**src/rtl/ck1_spi_pkg.sv**
```systemverilog
// Shared constants and types for the ck1 SPI mode-0 target.
package ck1_spi_pkg;

  // Mode 0: sck idles low, data sampled on the rising edge.
  localparam logic CPOL = 1'b0;
  localparam logic CPHA = 1'b0;

  // Byte shifted out when nothing is queued at a byte boundary.
  localparam logic [7:0] IDLE_FILL_DEF = 8'hff;

  // Bit counter width (counts 0..7 within a byte).
  localparam int CNT_W = 3;

  // Synchronized pin bundle: index of each pin and its idle level.
  localparam int NUM_PINS = 3;
  localparam int PIN_SS   = 0;
  localparam int PIN_SCK  = 1;
  localparam int PIN_MOSI = 2;
  localparam logic [NUM_PINS-1:0] PIN_IDLE = {1'b1, CPOL, 1'b1};

  typedef enum logic {
    ST_IDLE   = 1'b0,
    ST_ACTIVE = 1'b1
  } state_e;

  // Byte loaded into the TX shifter at a byte boundary.
  function automatic logic [7:0] tx_reload(input logic       full,
                                           input logic [7:0] hold,
                                           input logic [7:0] fill);
    return full ? hold : fill;
  endfunction

endpackage

```
**src/rtl/ck1_spi_target_if.sv**
```systemverilog
// SPI pins plus byte-level RX/TX handshake toward the register front-end.
interface ck1_spi_target_if;

  logic       spi_ss;
  logic       spi_sck;
  logic       spi_mosi;
  logic       spi_miso;
  logic [7:0] tx_data;
  logic       tx_data_vld;
  logic       tx_ready;
  logic [7:0] rx_data;
  logic       rx_data_vld;
  logic       rx_ack;
  logic       rx_overrun;
  logic       overrun_clr;
  logic       selected;

  // Target side (the DUT).
  modport slave (
    input  spi_ss, spi_sck, spi_mosi, tx_data, tx_data_vld, rx_ack, overrun_clr,
    output spi_miso, tx_ready, rx_data, rx_data_vld, rx_overrun, selected
  );

  // Host / SPI master side.
  modport master (
    output spi_ss, spi_sck, spi_mosi, tx_data, tx_data_vld, rx_ack, overrun_clr,
    input  spi_miso, tx_ready, rx_data, rx_data_vld, rx_overrun, selected
  );

endinterface

```
**src/rtl/ck1_spi_sync.sv**
```systemverilog
// Multi-flop synchronizer for one asynchronous pin, followed by a history
// flop used to produce single-cycle rise/fall pulses. SYNC_STAGES is 2..3.
module ck1_spi_sync #(
  parameter int   SYNC_STAGES = 2,
  parameter logic RST_VAL     = 1'b0
) (
  input  logic clk,
  input  logic reset_n,
  input  logic d_i,
  output logic q_o,
  output logic rise_o,
  output logic fall_o
);

  logic [SYNC_STAGES-1:0] sync_q;
  logic                   hist_q;

  // Synchronizer chain and history flop reset to the pin's idle level so
  // no edge is reported when reset is released on an idle bus.
  always_ff @(posedge clk or negedge reset_n) begin
    if (!reset_n) begin
      sync_q <= {SYNC_STAGES{RST_VAL}};
      hist_q <= RST_VAL;
    end else begin
      sync_q <= {sync_q[SYNC_STAGES-2:0], d_i};
      hist_q <= sync_q[SYNC_STAGES-1];
    end
  end

  assign q_o    = sync_q[SYNC_STAGES-1];
  assign rise_o =  q_o & ~hist_q;
  assign fall_o = ~q_o &  hist_q;

endmodule

```
**src/rtl/ck1_spi_target.sv**
```systemverilog
// SPI mode-0 target. Pins are oversampled in the clk domain; received bytes
// are handed out through rx_data/rx_data_vld/rx_ack and transmit bytes are
// queued in a single holding register through tx_data/tx_data_vld/tx_ready.
module ck1_spi_target
  import ck1_spi_pkg::*;
#(
  parameter int         SYNC_STAGES = 2,
  parameter logic [7:0] IDLE_FILL   = IDLE_FILL_DEF
) (
  input  logic               clk,
  input  logic               reset_n,
  ck1_spi_target_if.slave    bus
);

  // ---------------------------------------------------------------------
  // Pin synchronization
  // ---------------------------------------------------------------------
  logic [NUM_PINS-1:0] pin_raw, pin_q, pin_rise, pin_fall;

  assign pin_raw = {bus.spi_mosi, bus.spi_sck, bus.spi_ss};

  for (genvar g = 0; g < NUM_PINS; g++) begin : g_sync
    ck1_spi_sync #(
      .SYNC_STAGES (SYNC_STAGES),
      .RST_VAL     (PIN_IDLE[g])
    ) u_sync (
      .clk     (clk),
      .reset_n (reset_n),
      .d_i     (pin_raw[g]),
      .q_o     (pin_q[g]),
      .rise_o  (pin_rise[g]),
      .fall_o  (pin_fall[g])
    );
  end

  logic ss_rise, ss_fall, sck_rise, sck_fall, mosi_s;
  assign ss_rise  = pin_rise[PIN_SS];
  assign ss_fall  = pin_fall[PIN_SS];
  assign sck_rise = pin_rise[PIN_SCK];
  assign sck_fall = pin_fall[PIN_SCK];
  assign mosi_s   = pin_q[PIN_MOSI];

  // Only edge information is needed for sck, only the level for mosi.
  logic unused_pins;
  assign unused_pins = ^{pin_q[PIN_SCK], pin_rise[PIN_MOSI], pin_fall[PIN_MOSI]};

  // ---------------------------------------------------------------------
  // Control FSM
  // ---------------------------------------------------------------------
  state_e state_q, state_d;
  logic   start, stop, rx_step, tx_step;

  // State register.
  always_ff @(posedge clk or negedge reset_n) begin
    if (!reset_n) state_q <= ST_IDLE;
    else          state_q <= state_d;
  end

  // Next state: select falling opens a frame, select rising closes it.
  always_comb begin
    state_d = state_q;
    case (state_q)
      ST_IDLE:   if (ss_fall) state_d = ST_ACTIVE;
      ST_ACTIVE: if (ss_rise) state_d = ST_IDLE;
      default:   state_d = ST_IDLE;
    endcase
  end

  // FSM outputs: sck edges only count while selected, and a deselect in
  // the same cycle as an sck edge wins over that edge.
  always_comb begin
    start   = 1'b0;
    stop    = 1'b0;
    rx_step = 1'b0;
    tx_step = 1'b0;
    case (state_q)
      ST_IDLE:   start = ss_fall;
      ST_ACTIVE: begin
        stop    = ss_rise;
        rx_step = sck_rise & ~ss_rise;
        tx_step = sck_fall & ~ss_rise;
      end
      default: ;
    endcase
  end

  // ---------------------------------------------------------------------
  // Datapath
  // ---------------------------------------------------------------------
  logic [CNT_W-1:0] bit_cnt_q, bit_cnt_d;
  logic [7:0]       rx_shift_q, rx_shift_d;
  logic [7:0]       tx_shift_q, tx_shift_d;
  logic [7:0]       hold_q, hold_d;
  logic             hold_full_q, hold_full_d;
  logic [7:0]       rx_data_q, rx_data_d;
  logic             rx_vld_q, rx_vld_d;
  logic             ovr_q, ovr_d;

  logic       byte_done, reload;
  logic [7:0] rx_byte;

  assign byte_done = rx_step & (&bit_cnt_q);
  assign reload    = start | byte_done;
  assign rx_byte   = {rx_shift_q[6:0], mosi_s};

  // Next-state logic for counters, shifters, holding register and flags.
  always_comb begin
    bit_cnt_d   = bit_cnt_q;
    rx_shift_d  = rx_shift_q;
    tx_shift_d  = tx_shift_q;
    hold_d      = hold_q;
    hold_full_d = hold_full_q;
    rx_data_d   = rx_data_q;
    rx_vld_d    = rx_vld_q;
    ovr_d       = ovr_q;

    // Frame boundaries realign the bit counter; a partial byte is dropped.
    if (start || stop)  bit_cnt_d = '0;
    else if (rx_step)   bit_cnt_d = bit_cnt_q + CNT_W'(1);

    if (rx_step) rx_shift_d = rx_byte;

    // Reload at frame start and at every byte boundary so the next MSB is
    // on miso before the master's next rising edge. The falling edge right
    // after a boundary must not shift, or that MSB would be lost.
    if (reload)
      tx_shift_d = tx_reload(hold_full_q, hold_q, IDLE_FILL);
    else if (tx_step && (bit_cnt_q != '0))
      tx_shift_d = {tx_shift_q[6:0], 1'b1};

    // A write is accepted when the holder is empty or is being drained in
    // this very cycle; otherwise it is dropped.
    if (bus.tx_data_vld && (!hold_full_q || reload)) begin
      hold_d      = bus.tx_data;
      hold_full_d = 1'b1;
    end else if (reload) begin
      hold_full_d = 1'b0;
    end

    // A completed byte always overwrites; ack in the same cycle counts as
    // consuming the old byte, so no overrun then.
    if (byte_done) begin
      rx_data_d = rx_byte;
      rx_vld_d  = 1'b1;
    end else if (bus.rx_ack) begin
      rx_vld_d  = 1'b0;
    end

    if (byte_done && rx_vld_q && !bus.rx_ack) ovr_d = 1'b1;
    else if (bus.overrun_clr)                 ovr_d = 1'b0;
  end

  // Datapath registers.
  always_ff @(posedge clk or negedge reset_n) begin
    if (!reset_n) begin
      bit_cnt_q   <= '0;
      rx_shift_q  <= '0;
      tx_shift_q  <= IDLE_FILL;
      hold_q      <= '0;
      hold_full_q <= 1'b0;
      rx_data_q   <= '0;
      rx_vld_q    <= 1'b0;
      ovr_q       <= 1'b0;
    end else begin
      bit_cnt_q   <= bit_cnt_d;
      rx_shift_q  <= rx_shift_d;
      tx_shift_q  <= tx_shift_d;
      hold_q      <= hold_d;
      hold_full_q <= hold_full_d;
      rx_data_q   <= rx_data_d;
      rx_vld_q    <= rx_vld_d;
      ovr_q       <= ovr_d;
    end
  end

  // ---------------------------------------------------------------------
  // Outputs
  // ---------------------------------------------------------------------
  assign bus.spi_miso    = (state_q == ST_ACTIVE) ? tx_shift_q[7] : 1'b1;
  assign bus.tx_ready    = ~hold_full_q;
  assign bus.rx_data     = rx_data_q;
  assign bus.rx_data_vld = rx_vld_q;
  assign bus.rx_overrun  = ovr_q;
  assign bus.selected    = (state_q == ST_ACTIVE);

endmodule

```
**src/flat_wrapper.sv**
```systemverilog
// flat-port wrapper written by rule: the top's interface ports become plain ports
module ck1_spi_target_flat import ck1_spi_pkg::*;
#(
  parameter int         SYNC_STAGES = 2,
  parameter logic [7:0] IDLE_FILL   = IDLE_FILL_DEF
)
  (clk, reset_n, bus_spi_ss, bus_spi_sck, bus_spi_mosi, bus_tx_data, bus_tx_data_vld, bus_rx_ack, bus_overrun_clr, bus_spi_miso, bus_tx_ready, bus_rx_data, bus_rx_data_vld, bus_rx_overrun, bus_selected);
  ck1_spi_target_if bus_i ();
  input  logic clk;
  input  logic reset_n;
  input wire logic [$bits(bus_i.spi_ss)-1:0] bus_spi_ss;
  input wire logic [$bits(bus_i.spi_sck)-1:0] bus_spi_sck;
  input wire logic [$bits(bus_i.spi_mosi)-1:0] bus_spi_mosi;
  input wire logic [$bits(bus_i.tx_data)-1:0] bus_tx_data;
  input wire logic [$bits(bus_i.tx_data_vld)-1:0] bus_tx_data_vld;
  input wire logic [$bits(bus_i.rx_ack)-1:0] bus_rx_ack;
  input wire logic [$bits(bus_i.overrun_clr)-1:0] bus_overrun_clr;
  output wire logic [$bits(bus_i.spi_miso)-1:0] bus_spi_miso;
  output wire logic [$bits(bus_i.tx_ready)-1:0] bus_tx_ready;
  output wire logic [$bits(bus_i.rx_data)-1:0] bus_rx_data;
  output wire logic [$bits(bus_i.rx_data_vld)-1:0] bus_rx_data_vld;
  output wire logic [$bits(bus_i.rx_overrun)-1:0] bus_rx_overrun;
  output wire logic [$bits(bus_i.selected)-1:0] bus_selected;
  assign bus_i.spi_ss = bus_spi_ss;
  assign bus_i.spi_sck = bus_spi_sck;
  assign bus_i.spi_mosi = bus_spi_mosi;
  assign bus_i.tx_data = bus_tx_data;
  assign bus_i.tx_data_vld = bus_tx_data_vld;
  assign bus_i.rx_ack = bus_rx_ack;
  assign bus_i.overrun_clr = bus_overrun_clr;
  assign bus_spi_miso = bus_i.spi_miso;
  assign bus_tx_ready = bus_i.tx_ready;
  assign bus_rx_data = bus_i.rx_data;
  assign bus_rx_data_vld = bus_i.rx_data_vld;
  assign bus_rx_overrun = bus_i.rx_overrun;
  assign bus_selected = bus_i.selected;
  ck1_spi_target #(.SYNC_STAGES(SYNC_STAGES), .IDLE_FILL(IDLE_FILL)) u_core (.clk(clk), .reset_n(reset_n), .bus(bus_i));
endmodule
```
**config.mk**
```make
export PLATFORM = asap7
export DESIGN_NAME = ck1_spi_target_flat
export DESIGN_NICKNAME = d
export VERILOG_FILES = /design/src/rtl/ck1_spi_pkg.sv /design/src/rtl/ck1_spi_target_if.sv /design/src/rtl/ck1_spi_sync.sv /design/src/rtl/ck1_spi_target.sv /design/src/flat_wrapper.sv
export SDC_FILE = /design/constraint.sdc
export NUM_CORES = 1
export LEC_CHECK = 0
export ABC_AREA = 0
export BUFFER_PORTS_ARGS = -buffer_cell BUFx2_ASAP7_75t_R
export CAP_MARGIN = 20
export CORE_AREA = 0.5 0.5 8.2 8.4
export CORNER = BC
export DETAILED_ROUTE_END_ITERATION = 12
export DIE_AREA = 0 0 8.7 8.9
export PLACE_DENSITY_LB_ADDON = 0.3
export REMOVE_ABC_BUFFERS = 1
export SETUP_SLACK_MARGIN = 30.0
export SLEW_MARGIN = 10
export SYNTH_ARGS = -nofsm -noshare
export SYNTH_HDL_FRONTEND = slang
export SYNTH_SLANG_ARGS = --single-unit
export TNS_END_PERCENT = 30
```
**constraint.sdc**
```tcl
# times in ps, capacitances in fF
create_clock -name clk -period 325 [get_ports clk]
set_clock_uncertainty 20 [all_clocks]
set_input_delay 16.25 -clock clk [delete_from_list [all_inputs] [get_ports clk]]
set_output_delay 16.25 -clock clk [all_outputs]
set_load 3 [all_outputs]
```
# Word level (Yosys, flattened, before mapping)
# Cells that the tools add are included.
[totals]
reg_bits = 46
latchBits = 0
ramBits = 0
romBits = 0
inputBits = 16
out_inout_bits = 13
word_cells = 64
mem_count = 0
[classes]
add_sub_neg = 1
mul = 0
n_div = 0
n_lt_le_gt_ge = 0
n_eq_ne = 0
shift = 0
n_mux = 19
bitwise_logic = 15
n_reduce_logical = 15
[op_table]
columns = ["cell", "n"]
rows = [
  ["$mux W8", 3],
  ["$mux W1", 13],
  ["$reduce_bool A2 Y1", 5],
  ["$and A1 B1 Y1", 7],
  ["$not A1 Y1", 7],
  ["$mux W3", 2],
  ["$logic_and A1 B1 Y1", 4],
  ["$add A3 B1 Y3 const B", 1],
  ["$reduce_and A3 Y1", 1],
  ["$reduce_bool A3 Y1", 1],
  ["$logic_not A1 Y1", 2],
  ["$logic_or A1 B1 Y1", 2],
  ["$pmux W1 S2", 1],
  ["$or A1 B1 Y1", 1],
]

# Logic depth before layout (Yosys ltp)
# Gate-level depths: netlist (run 1).
[depth]
depth_word = 10
ltp_mapped = 7
ltp_nobuf = 5

# Cells and area by module
# Synthesis (run 1) repeated with hierarchy kept, for this count alone.
[hier_totals]
cells_unflattened = 200
hier_area_um2 = 31.682
[modules_own_cells]
columns = ["module", "instances", "cells_per_inst", "area_each_um2", "seq_area_each_um2"]
rows = [
  ["ck1_spi_target", 1, 176, 27.046, 14.405],
  ["ck1_spi_sync", 3, 8, 1.545, 1.137],
]

# Worst setup path before layout (run 1)
# OpenSTA, ideal clock, no wires.
[synth_timing]
kind = "register to register"
from = "reg u_core.state_q (netlist: u_core.bus.selected)"
to = "reg u_core.rx_data_q[7] (netlist: u_core.bus.rx_data[7])"
setup_time_ps = 14.7
arrival_ps = 172.4
t_required_ps = 290.3
path_slack_ps = 117.9
stages_incl_launch_ff = 7
n_path_buf = 1
period_less_slack_ps = 207.1
path_cell_list = "DFFASRHQNx1 INVx4 OA211x2 AND2x2 BUFx2 NAND2x1 OA21x2"
[synth_via]
elab_chain_cells = 2
[synth_rtl]
columns = ["item", "line", "text"]
rows = [
  ["from (decl)", "ck1_spi_target.sv:50", "state_e state_q, state_d;"],
  ["from (signal assigned)", "ck1_spi_target.sv:56", "else state_q <= state_d;"],
  ["$mux W1", "ck1_spi_target.sv:76", "case (state_q)"],
  ["$and A1 B1 Y1", "ck1_spi_target.sv:102", "assign byte_done = rx_step & (&bit_cnt_q);"],
  ["to (signal assigned)", "ck1_spi_target.sv:170", "rx_data_q <= rx_data_d;"],
  ["to (decl)", "ck1_spi_target.sv:95", "logic [7:0] rx_data_q, rx_data_d;"],
]
# No other way between the ends.
# A chain may end at the register's enable or synchronous reset.

# Final worst setup path (run 1)
[layout_timing]
from = "reg u_core.state_q (netlist: u_core.bus.selected)"
to = "reg u_core.hold_q[4]"
[layout_via]
elab_chain_cells = 5
elab_cells_between_ends = 6
cone_classes = "2 x mux; 2 x bitwise; 2 x reduce/logical"
[layout_rtl]
columns = ["item", "line", "text"]
rows = [
  ["$mux W1", "ck1_spi_target.sv:76", ""],
  ["$and A1 B1 Y1", "ck1_spi_target.sv:102", ""],
  ["$or A1 B1 Y1 *", "ck1_spi_target.sv:103", "assign reload = start | byte_done;"],
  ["$logic_or A1 B1 Y1 *", "ck1_spi_target.sv:133", "if (bus.tx_data_vld && (!hold_full_q || reload)) begin"],
  ["$logic_and A1 B1 Y1 *", "ck1_spi_target.sv:133", ""],
  ["to (signal assigned)", "ck1_spi_target.sv:168", "hold_q <= hold_d;"],
  ["to (decl)", "ck1_spi_target.sv:93", "logic [7:0] hold_q, hold_d;"],
]
# Every way passes the cells marked *; elsewhere a longest branch is shown, timed or not.

==> results of run 1 <==
## path summary, 6_finish.rpt
| path | end | slack, ps | depth (start not counted) |
|---|---|---|---|
| setup reg to reg | u_core.hold_q[4] | 85 | 6 |
| setup / recovery | u_core.hold_q[4] | 85 | 6 |
| hold reg to reg | u_core.g_sync[1].u_sync.sync_q[1] | 12 | 1 |
| max in group asynchronous | u_core.bit_cnt_q[1] | 211 | 5 |
| min in group asynchronous | u_core.hold_q[1] | 8 | 4 |
| hold / removal | u_core.bus.rx_data_vld | 5 | 6 |
## critical path, cell delays in order, from the launching register on
cell	delay, ps
DFFASRHQNx1_ASAP7_75t_R	58
INVx4_ASAP7_75t_R	11
OA211x2_ASAP7_75t_R	30
AO21x1_ASAP7_75t_R	35
OA21x2_ASAP7_75t_R	40
OAI22x1_ASAP7_75t_R	13
BUFx2_ASAP7_75t_R	17
## power by group through the flow
stage | Sequential (mW) | Clock [mW] | Combinational (mW)
3_5_place_dp | 0.267 | 0 | 0.0882
6_report | 0.262 | 0.125 | 0.113
4_1_cts | 0.262 | 0.126 | 0.112
5_1_grt | 0.264 | 0.132 | 0.119
3_3_place_gp | 0.267 | 0 | 0.0867
2_1_floorplan | 0.263 | 0 | 0.0714
## cells by family (layout without fill, tap and decap cells)
family	Yosys count	in the layout	synth area share, %
simple gates	63	63	19.2
flops	46	46	58.1
compound gates	37	37	15.8
buf+inv	32	123	5.83
fa+ha+maj	1	1	0.437
other cells	1	46	0.146
xor+xnor	1	1	0.534
## cell type report
type                       instances  area (um^2)  share of cell area (%)
sequential                        46         17.4                    43.1
multi-input combinational        102         10.8                    26.7
timing repair buffer              88         6.42                    15.9
tie                               46         2.01                    4.97
tap                               58         1.69                    4.18
inverter                          27         1.24                    3.06
clock buffer                       8        0.846                    2.09
## state kept, by name, indices dropped and copies added (netlist names)
name and count:
u_core.bit_cnt_q 3, u_core.bus.rx_data 8, u_core.bus.rx_data_vld 1, u_core.bus.rx_overrun 1
u_core.bus.selected 1, u_core.g_sync.u_sync.hist_q 2, u_core.g_sync.u_sync.sync_q 6, u_core.hold_full_q 1
u_core.hold_q 8, u_core.rx_shift_q 7, u_core.tx_shift_q 8
## repair_timing
item / 4_1_cts / 5_1_grt
hold endpoints to repair: 47 / 0
setup buffers: 0 / 0
hold buffers: 60 / 0
## cell usage in the layout (no fill, tap or decap), types with 2 or more instances in the layout
cell / synthesis / final
OAI22x1_ASAP7_75t_R: 5 / 5
NOR2x1_ASAP7_75t_R: 3 / 3
NAND2x1_ASAP7_75t_R: 20 / 20
BUFx2_ASAP7_75t_R: 3 / 94
DFFASRHQNx1_ASAP7_75t_R: 46 / 46
AND4x1_ASAP7_75t_R: 8 / 8
OA21x2_ASAP7_75t_R: 9 / 9
AOI211x1_ASAP7_75t_R: 7 / 7
OR3x1_ASAP7_75t_R: 3 / 3
AO21x1_ASAP7_75t_R: 3 / 3
AND2x2_ASAP7_75t_R: 10 / 10
INVx1_ASAP7_75t_R: 25 / 25
OR2x2_ASAP7_75t_R: 2 / 2
NOR2x2_ASAP7_75t_R: 2 / 2
OR4x1_ASAP7_75t_R: 2 / 2
TIEHIx1_ASAP7_75t_R: 1 / 46
OA22x2_ASAP7_75t_R: 3 / 3
AOI21x1_ASAP7_75t_R: 7 / 7
AND3x1_ASAP7_75t_R: 13 / 13
## routing by layer
| metal | track usage, % | up-vias |
|---|---|---|
| M1 | - | 825 |
| M2 | 17.7 | 1163 |
| M3 | 19.3 | 100 |
| M4 | 2.39 | 21 |
| M5 | 2.60 | 0 |
| M6 | 0 | 0 |
| M7 | 0 | - |
==> load_flow_metrics.sql, run 1 <==
INSERT INTO impl_metrics (metric_group, metric, value, unit) VALUES
('route', 'wl_m4', '35', 'um'),
('min_path', 'min_path_type', 'in2reg', ''),
('yosys', 'synthDominantAreaCellType', 'DFFASRHQNx1_ASAP7_75t_R', ''),
('pwr', 'pwr_density_cell', '12400', 'nW/um^2'),
('clock_network', 'tritoncts', 'done', ''),
('cells_and_area', 'area_growth', '34.7', '%'),
('pwr', 'switching_share', '30.9', '%'),
('cells_and_area', 'post-route-util', '67.8', '%'),
('placement', 'post-place-ws', '104', 'ps'),
('route', 'vias_per_cell', '5.62', ''),
('pwr', 'switching_component_of_the_power', '154', 'uW'),
('yosys', 'post_synth_inst_count', '181', ''),
('clock_network', 'clk-insertion-delay-late', '41', 'ps'),
('route', 'routed_wire_length_per_instance', '1.33', 'um'),
('cells_and_area', 'layout.cells.non_filler', '375', ''),
('yosys', 'ys.flop_type', 'DFFASRHQNx1_ASAP7_75t_R', ''),
('sta', 'setup_total_neg_slack', '0', 'ps'),
('critical_path', 'startpoint', 'u_core.bus.selected', ''),
('placement', 'post-place-cells', '307', ''),
('route', 'ant_nets', '0', ''),
('floorplan', 'num_rows', '29', ''),
('global_route', 'grt_pass1_wl', '853', 'um'),
('cells_and_area', 'count_of_filler_cells_inserted_in_the_layout', '320', ''),
('critical_path', 'cp-start-kind', 'flip-flop', ''),
('pwr', 'vdd_drop_max', '2.64', 'mV'),
('route', 'remaining_drc_errors', '0', ''),
('clock_network', 'cts.clk_slew.worst_paths', '30', 'ps'),
('pwr', 'share_comb_of_total_power', '22.6', '%'),
('sta', 'final_hold_viol_count', '0', ''),
('global_route', 'grt_pass1_vias', '1987', ''),
('sta', 'holdWs', '5.46', 'ps'),
('floorplan', 'floorplan.core_area', '59.6', 'um^2'),
('sta', 'period_utilisation_layout', '73.9', '%'),
('yosys', 'synth.cells.most_frequent', 'DFFASRHQNx1_ASAP7_75t_R (46), INVx1_ASAP7_75t_R (25), NAND2x1_ASAP7_75t_R (20)', ''),
('run', 'cap_viol_max_count', '0', ''),
('yosys', 'synth_largest_type_area_fraction', '58.1', '%'),
('route', 'detail_route.first_pass.iterations', '2', ''),
('route', 'm3WireLength', '276', 'um'),
('sta', 'setup_slack', '84.8', 'ps'),
('pwr', 'power', '500', 'uW'),
('pwr', 'power.share.clock', '25.0', '%'),
('global_route', 'grt_remaining_overflow', '0', ''),
('yosys', 'syn_area', '30.0', 'um^2'),
('yosys', 'yosysWarnings', '1', ''),
('cells_and_area', 'number_of_nets_in_the_layout', '332', ''),
('yosys', 'total_of_flip_flops_plus_latches_after_synthesis', '46', ''),
('clock_network', 'cts_root_buffer', 'BUFx2_ASAP7_75t_R', ''),
('critical_path', 'timing.critical_path.arrival', '248', 'ps'),
('sta', 'setup_violations', '0', ''),
('yosys', 'synth-seq-area-share', '58.1', '%'),
('sta', 'max_clock_freq', '4160', 'MHz'),
('floorplan', 'pin_count', '29', ''),
('route', 'totalWireLength', '500', 'um'),
('yosys', 'syn_avg_cell_area', '0.166', 'um^2'),
('cells_and_area', 'drive_above_1_share', '40.1', '%'),
('yosys', 'synth.lib_cells_used.distinct', '27', ''),
('yosys', 'share_of_synthesized_flip_flops_with_an_asynchronous_set_or_reset', '100', '%'),
('run_status', 'result_of_the_run', 'complete, no violations', ''),
('clock_network', 'postCtsResizedCells', '0', ''),
('critical_path', 'regToRegStartpoint', 'u_core.bus.selected', ''),
('floorplan', 'start_util', '50.4', '%'),
('pwr', 'static_leakage_power', '18.9', 'nW'),
('sta', 'worst_slew_margin', '60.1', '%'),
('floorplan', 'dieWidth', '8.70', 'um'),
('clock_network', 'cts_made_buffers', '5', ''),
('critical_path', 'path_class', 'reg2reg', ''),
('placement', 'detailed_place.area', '35.2', 'um^2'),
('critical_path', 'endpoint_kind', 'flip-flop', ''),
('cells_and_area', 'n_antenna_cell', '0', ''),
('floorplan', 'die_area', '77.4', 'um^2'),
('placement', 'detailed_place_hpwl', '321', 'um');
Power figures use the tool's default switching activity.
==> inputs of run 2 (changes only) <==
==> constraint.sdc (replaced) <==
# times in ps, capacitances in fF
create_clock -name clk -period 240 [get_ports clk]
set_clock_uncertainty 20 [all_clocks]
set_input_delay 12 -clock clk [delete_from_list [all_inputs] [get_ports clk]]
set_output_delay 12 -clock clk [all_outputs]
set_load 3 [all_outputs]
==> run 2 against run 1 <==
  * Sequential share of layout area fell by 0.82 points
  * Register-to-register slack worse by 51 ps
  * Clock power grew 35%
  * Cell area rose by 1.9%
  * Critical path type unchanged
  * Via count down 0.33%
  * Global-route usage about the same
  * Combinational power increased by 34%
  * Maximum frequency up 16%
  * Sequential cell count did not move
  * Routed wire length fell by 1.8%
==> load_flow_metrics.sql, run 2 (synthesized netlist as in run 1, its figures left out) <==
INSERT INTO impl_metrics (metric_group, metric, value, unit) VALUES
('sta', 'final_hold_viol_count', '0', ''),
('clock_network', 'cts.path.max_buffers', '2', ''),
('critical_path', 'regToRegStartpoint', 'u_core.bus.selected', ''),
('run_status', 'result_of_the_run', 'complete, no violations', ''),
('route', 'dr_total_vias', '2102', ''),
('sta', 'grt_setup_unrepaired', 'yes', ''),
('global_route', 'grt_remaining_overflow', '0', ''),
('sta', 'setup_total_neg_slack', '0', 'ps'),
('floorplan', 'dieWidth', '8.70', 'um'),
('clock_network', 'clk-insertion-delay-late', '40', 'ps'),
('sta', 'max_clock_freq', '4850', 'MHz'),
('placement', 'placement.io_buffers', '28', ''),
('placement', 'detailed_place_hpwl', '309', 'um'),
('sta', 'period_utilisation_layout', '85.9', '%'),
('global_route', 'grt_start_max_net_pins', '34', ''),
('route', 'wl_m4', '32', 'um'),
('global_route', 'grt_pass1_wl', '877', 'um'),
('floorplan', 'pin_count', '29', ''),
('critical_path', 'reg2reg_depth', '6', ''),
('route', 'initialDrtViolationCount', '29', ''),
('pwr', 'vdd_drop_max', '3.91', 'mV'),
('floorplan', 'floorplan.core_area', '59.6', 'um^2'),
('clock_network', 'cts_root_buffer', 'BUFx2_ASAP7_75t_R', ''),
('min_path', 'min_path_type', 'in2reg', ''),
('global_route', 'overall_global_routing_resource_usage', '8.69', '%'),
('route', 'remaining_drc_errors', '0', ''),
('cells_and_area', 'area_growth', '37.3', '%'),
('critical_path', 'path_class', 'reg2reg', ''),
('clock_network', 'number_of_clock_sinks_seen_by_cts', '46', ''),
('cells_and_area', 'drive_above_1_share', '42.3', '%'),
('clock_network', 'cts_made_buffers', '5', ''),
('route', 'vias_per_cell', '5.47', ''),
('sta', 'final_min_period', '206', 'ps'),
('cells_and_area', 'count_of_filler_cells_inserted_in_the_layout', '305', ''),
('sta', 'setup_violations', '0', ''),
('route', 'highest-signal-layer', 'M5', ''),
('global_route', 'grt_pass1_vias', '2042', ''),
('critical_path', 'cpMaxStageDelayCell', 'DFFASRHQNx1_ASAP7_75t_R', ''),
('clock_network', 'cts.clk_slew.worst_paths', '30', 'ps'),
('critical_path', 'regToRegSetupSlack', '34', 'ps'),
('cells_and_area', 'post-route-util', '69.2', '%'),
('floorplan', 'start_util', '50.4', '%'),
('cells_and_area', 'n_antenna_cell', '0', ''),
('run', 'cap_viol_max_count', '0', ''),
('critical_path', 'critPathMaxStageDelay', '47', 'ps'),
('sta', 'max_slew.worst_pin.slew', '126', 'ps'),
('min_path', 'worstHoldPathCells', '5', ''),
('route', 'm2Wirelength', '179', 'um'),
('critical_path', 'worst_ep_required_time', '246', 'ps'),
('critical_path', 'timing.critical_path.cells', 'BUFx3 -> INVx4 -> OA211x2 -> AO21x2 -> OA21x2 -> OAI22x1', ''),
('route', 'ant_nets', '0', ''),
('route', 'totalWireLength', '491', 'um'),
('placement', 'gp_congestion', '0.501', ''),
('cells_and_area', 'mostFrequentLayoutCell', 'BUFx2_ASAP7_75t_R', ''),
('critical_path', 'endpoint_kind', 'flip-flop', ''),
('critical_path', 'crit_family', 'compound AO/OA/AOI/OAI gates', ''),
('critical_path', 'startpoint', 'u_core.bus.selected', ''),
('pwr', 'static_leakage_power', '19.6', 'nW'),
('sta', 'worst_slew_margin', '60.5', '%'),
('pwr', 'power', '671', 'uW'),
('route', 'detail_route.first_pass.iterations', '2', ''),
('pwr', 'pwr_density_cell', '16300', 'nW/um^2'),
('sta', 'report.final.slew_viol_count', '0', ''),
('critical_path', 'rr_endpoint', 'u_core.hold_q[1]', ''),
('critical_path', 'timing.critical_path.arrival', '213', 'ps'),
('cells_and_area', 'number_of_nets_in_the_layout', '341', ''),
('route', 'm3WireLength', '265', 'um'),
('clock_network', 'tritoncts', 'done', ''),
('critical_path', 'crit_fanout', '8', ''),
('cells_and_area', 'layout_common_cells', 'BUFx2_ASAP7_75t_R (96), DFFASRHQNx1_ASAP7_75t_R (46), TIEHIx1_ASAP7_75t_R (46), INVx1_ASAP7_75t_R (25), NAND2x1_ASAP7_75t_R (20)', ''),
('route', 'routed_wire_length_per_instance', '1.28', 'um'),
('critical_path', 'cp-start-kind', 'flip-flop', ''),
('floorplan', 'die_area', '77.4', 'um^2'),
('floorplan', 'die_height', '8.90', 'um'),
('floorplan', 'num_rows', '29', ''),
('min_path', 'startpoint_of_the_tightest_hold_check_path', 'bus_tx_data_vld', ''),
('critical_path', 'number_of_buffers_and_inverters_on_the_critical_path', '2', ''),
('min_path', 'hold_end', 'u_core.hold_q[1]', ''),
('clock_network', 'clock_tree.htree_level_count', '2', '');
-- run 2: changes by cell type in the layout (fill, tap and decap cells not counted) --
cell                change
OR4x2_ASAP7_75t_R       +1
AO21x1_ASAP7_75t_R      -1
OR4x1_ASAP7_75t_R       -1
AO21x2_ASAP7_75t_R      +1
BUFx3_ASAP7_75t_R       +7
BUFx2_ASAP7_75t_R       +2
-- run 2: how the worst max path moves through the flow --
stage	endpoint	slack, ps	cells after the start
after global placement	u_core.hold_q[7]	30	5
after global routing	u_core.hold_q[6]	29	6
after CTS	u_core.tx_shift_q[1]	30	5
after detailed placement	u_core.hold_q[6]	29	5
final	u_core.hold_q[1]	34	6
after floorplan	u_core.hold_q[5]	25	5
-- run 2: power by group --
| group | internal (mW) | total, mW | switching, mW |
|---|---|---|---|
| logic | 0.0782 | 0.151 | 0.0726 |
| registers | 0.306 | 0.351 | 0.0453 |
| clock network | 0.0806 | 0.169 | 0.0885 |
| total | 0.465 | 0.671 | 0.206 |
-- run 2: cell type report --
class                           count  area (um^2)  area share [%]
Timing Repair Buffer               97         7.17            17.4
Multi-Input combinational cell    102         10.8            26.3
Clock buffer                        8        0.846            2.05
Inverter                           27         1.24            3.01
Tap cell                           58         1.69            4.10
Sequential cell                    46         17.4            42.3
Tie cell                           46         2.01            4.88
-- run 2: routing by layer --
| metal | track usage [%] | up-vias |
|---|---|---|
| M1 | - | 843 |
| M2 | 18.1 | 1160 |
| M3 | 18.8 | 82 |
| M4 | 2.97 | 17 |
| M5 | 2.38 | 0 |
| M6 | 0 | 0 |
| M7 | 0 | - |
-- run 2: what timing repair did --
item,in CTS,in global routing
resized for setup,1,1
hold buffers,62,0
endpoints found under the hold margin,47,0
setup buffers,2,2
endpoints found under the setup margin,10,8
pin swaps,1,0
-- run 2: worst register-to-register path, delay by kind of cell, from the launching register on --
kind                   cells  stage delay, ps
AO/OA/AOI/OAI              4             102
flip-flops                 1              47
buffers and inverters      2              24
-- run 2: per-stage QoR --
step,instances,hold slack (ps),worst slack [ps],instance area (um^2)
6_report,384,3.23,33.7,41.2
5_1_grt,384,1.47,29.0,41.2
4_1_cts,382,0.911,29.8,41.0
3_5_place_dp,310,-6.90,28.6,35.5
3_3_place_gp,310,-6.93,30.2,35.5
2_1_floorplan,221,-33.8,25.1,31.5
==> inputs of run 3 (changes only) <==
--- a/config.mk
+++ b/config.mk
@@ -8,10 +8,10 @@
 export ABC_AREA = 0
 export BUFFER_PORTS_ARGS = -buffer_cell BUFx2_ASAP7_75t_R
 export CAP_MARGIN = 20
-export CORE_AREA = 0.5 0.5 8.2 8.4
+export CORE_AREA = 0.5 0.5 7.9 8.1
 export CORNER = BC
 export DETAILED_ROUTE_END_ITERATION = 12
-export DIE_AREA = 0 0 8.7 8.9
+export DIE_AREA = 0 0 8.4 8.6
 export PLACE_DENSITY_LB_ADDON = 0.3
 export REMOVE_ABC_BUFFERS = 1
 export SETUP_SLACK_MARGIN = 30.0
==> run 3 against run 2 <==
  * Largest cell class unchanged
  * Sequential share of layout area hardly changed
  * Worst hold slack worse by 1.4 ps
  * Cell area is 0.11% higher
  * Combinational power hardly changed
  * Core utilization is 5.2 points higher
  * Worst setup slack better by 1.2 ps
  * Count of clock-buffer cells in the layout stayed put
  * Critical path depth is 1 lower
  * Global-route usage is 0.87 points higher
  * Routed wire length is 6.7% higher
  * First-iteration DRC count is 83% higher
  * Largest power group unchanged
  * Register-to-register slack hardly changed
==> load_flow_metrics.sql, run 3 (synthesized netlist as in run 1, its figures left out) <==
INSERT INTO impl_metrics (metric_group, metric, value, unit) VALUES
('cells_and_area', 'count_of_filler_cells_inserted_in_the_layout', '276', ''),
('pwr', 'static_leakage_power', '19.8', 'nW'),
('pwr', 'share_comb_of_total_power', '22.5', '%'),
('run_status', 'result_of_the_run', 'complete, no violations', ''),
('route', 'ant_nets', '0', ''),
('cells_and_area', 'drive_above_1_share', '42.8', '%'),
('sta', 'max_clock_freq', '4880', 'MHz'),
('clock_network', 'cts_root_buffer', 'BUFx2_ASAP7_75t_R', ''),
('min_path', 'startpoint_of_the_tightest_hold_check_path', 'bus_tx_data_vld', ''),
('placement', 'gp_congestion', '0.505', ''),
('sta', 'holdWs', '1.80', 'ps'),
('sta', 'final_hold_viol_count', '0', ''),
('min_path', 'hold_end', 'u_core.hold_q[1]', ''),
('placement', 'placement.io_buffers', '28', ''),
('floorplan', 'floorplan.core_area', '55.5', 'um^2'),
('floorplan', 'die_height', '8.60', 'um'),
('global_route', 'grt_start_max_net_pins', '31', ''),
('clock_network', 'cts.clk_slew.worst_paths', '29', 'ps'),
('route', 'm2Wirelength', '179', 'um'),
('floorplan', 'pin_count', '29', ''),
('clock_network', 'number_of_clock_sinks_seen_by_cts', '46', ''),
('min_path', 'min_path_type', 'in2reg', ''),
('pwr', 'pwr_density_cell', '16300', 'nW/um^2'),
('global_route', 'grt_remaining_overflow', '0', ''),
('cells_and_area', 'area_growth', '37.4', '%'),
('sta', 'period_utilisation_layout', '85.4', '%'),
('route', 'remaining_drc_errors', '0', ''),
('min_path', 'worstHoldPathCells', '5', ''),
('critical_path', 'reg2reg_depth', '5', ''),
('clock_network', 'cts.path.max_buffers', '2', ''),
('critical_path', 'regToRegSetupSlack', '35', 'ps'),
('cells_and_area', 'mostFrequentLayoutCell', 'BUFx2_ASAP7_75t_R', ''),
('run', 'cap_viol_max_count', '0', ''),
('floorplan', 'num_rows', '28', ''),
('critical_path', 'endpoint_kind', 'flip-flop', ''),
('critical_path', 'crit_fanout', '8', ''),
('critical_path', 'regToRegStartpoint', 'u_core.bus.selected', ''),
('critical_path', 'timing.critical_path.arrival', '213', 'ps'),
('floorplan', 'start_util', '54.1', '%'),
('route', 'detail_route.first_pass.iterations', '2', ''),
('pwr', 'switching_component_of_the_power', '209', 'uW'),
('global_route', 'overall_global_routing_resource_usage', '9.56', '%'),
('critical_path', 'rr_endpoint', 'u_core.hold_q[5]', ''),
('route', 'totalWireLength', '524', 'um'),
('floorplan', 'die_area', '72.2', 'um^2'),
('placement', 'detailed_place_hpwl', '308', 'um'),
('critical_path', 'worst_ep_required_time', '248', 'ps'),
('global_route', 'grt_pass1_wl', '874', 'um'),
('route', 'initialDrtViolationCount', '53', ''),
('sta', 'grt_setup_unrepaired', 'no', ''),
('route', 'm3WireLength', '286', 'um'),
('pwr', 'switching_share', '31.0', '%'),
('pwr', 'vdd_drop_max', '4.38', 'mV'),
('route', 'vias_per_cell', '5.60', ''),
('global_route', 'grt_pass1_vias', '1975', ''),
('route', 'wl_m4', '47', 'um'),
('sta', 'final_min_period', '205', 'ps'),
('clock_network', 'cts_made_buffers', '5', ''),
('sta', 'max_slew.worst_pin.slew', '114', 'ps'),
('sta', 'report.final.slew_viol_count', '0', ''),
('pwr', 'power.internal', '465', 'uW'),
('pwr', 'sequentialPowerShare', '52.3', '%'),
('cells_and_area', 'number_of_nets_in_the_layout', '342', ''),
('critical_path', 'cp-start-kind', 'flip-flop', ''),
('sta', 'setup_total_neg_slack', '0', 'ps'),
('floorplan', 'dieWidth', '8.40', 'um'),
('sta', 'worst_slew_margin', '64.2', '%'),
('cells_and_area', 'n_antenna_cell', '0', ''),
('critical_path', 'path_class', 'reg2reg', ''),
('clock_network', 'tritoncts', 'done', ''),
('route', 'dr_total_vias', '2144', ''),
('pwr', 'power.share.clock', '25.2', '%'),
('clock_network', 'clock_tree.htree_level_count', '2', ''),
('route', 'routed_wire_length_per_instance', '1.37', 'um'),
('clock_network', 'clk-insertion-delay-late', '40', 'ps'),
('cells_and_area', 'layout_common_cells', 'BUFx2_ASAP7_75t_R (96), DFFASRHQNx1_ASAP7_75t_R (46), TIEHIx1_ASAP7_75t_R (46), INVx1_ASAP7_75t_R (25), NAND2x1_ASAP7_75t_R (20)', ''),
('sta', 'setup_violations', '0', '');
[run 3: cell types whose count changed in the layout (fill, tap and decap cells not counted), sizes merged]
cell,delta
BUF,+1
[run 3: worst max-delay path, stage by stage (launching register included)]
cell,delay [ps]
DFFASRHQNx1_ASAP7_75t_R,55
INVx4_ASAP7_75t_R,11
OA211x2_ASAP7_75t_R,24
AO21x2_ASAP7_75t_R,23
OA21x2_ASAP7_75t_R,33
OA22x2_ASAP7_75t_R,23
[run 3: layout make-up]
cell class	count	area [um^2]	area share, %
Multi-Input combinational cell	102	10.8	26.3
Sequential cell	46	17.4	42.2
Inverter	27	1.24	3.00
Clock buffer	8	0.846	2.05
Tap cell	56	1.63	3.96
Tie cell	46	2.01	4.87
Timing Repair Buffer	98	7.26	17.6
[run 3: per-stage QoR]
stage	total power, mW	utilization (%)	cell area, um^2	std cells	worst slack, ps
6_report	0.674	74.3	41.3	383	34.9
5_1_grt	0.691	74.3	41.3	383	30.4
4_1_cts	0.671	73.8	41.0	380	30.6
3_5_place_dp	0.484	63.8	35.4	308	27.5
3_3_place_gp	0.482	63.8	35.4	308	30.5
2_1_floorplan	0.452	-	31.5	221	25.1
[run 3: routing by layer]
metal / global-route usage [%] / up-vias / part of all wire (%)
M2: 21.2 / 1158 / 34
M1: - / 845 / -
M7: 0 / - / 0
M4: 2.91 / 20 / 9.0
M5: 2.28 / 0 / 1.9
M6: 0 / 0 / 0
M3: 20.3 / 121 / 55
[run 3: worst max path at each step]
stage                                           start                   end  slack [ps]  cells past startpoint
floorplan                         u_core.bus.selected      u_core.hold_q[5]          25                      5
global placement                  u_core.bus.selected      u_core.hold_q[7]          31                      5
detailed placement                u_core.bus.selected      u_core.hold_q[5]          28                      5
CTS                               u_core.bus.selected  u_core.tx_shift_q[1]          31                      5
global route        u_core.g_sync[0].u_sync.sync_q[1]  u_core.tx_shift_q[1]          30                      5
finish                            u_core.bus.selected      u_core.hold_q[5]          35                      5
[run 3: power by group through the flow]
stage               logic, mW  registers (mW)  clock network [mW]
floorplan              0.0967           0.356                   0
global placement        0.122           0.360                   0
detailed placement      0.124           0.360                   0
CTS                     0.148           0.352               0.171
global route            0.158           0.355               0.177
finish                  0.152           0.352               0.170
[run 3: timing repair]
| action | 4_1_cts | 5_1_grt |
|---|---|---|
| hold buffers | 62 | 0 |
| pin swaps | 1 | 1 |
| endpoints found under the hold margin | 44 | 0 |
| gates resized for setup | 1 | 2 |
| setup buffers | 2 | 3 |
| setup endpoints to repair | 10 | 11 |
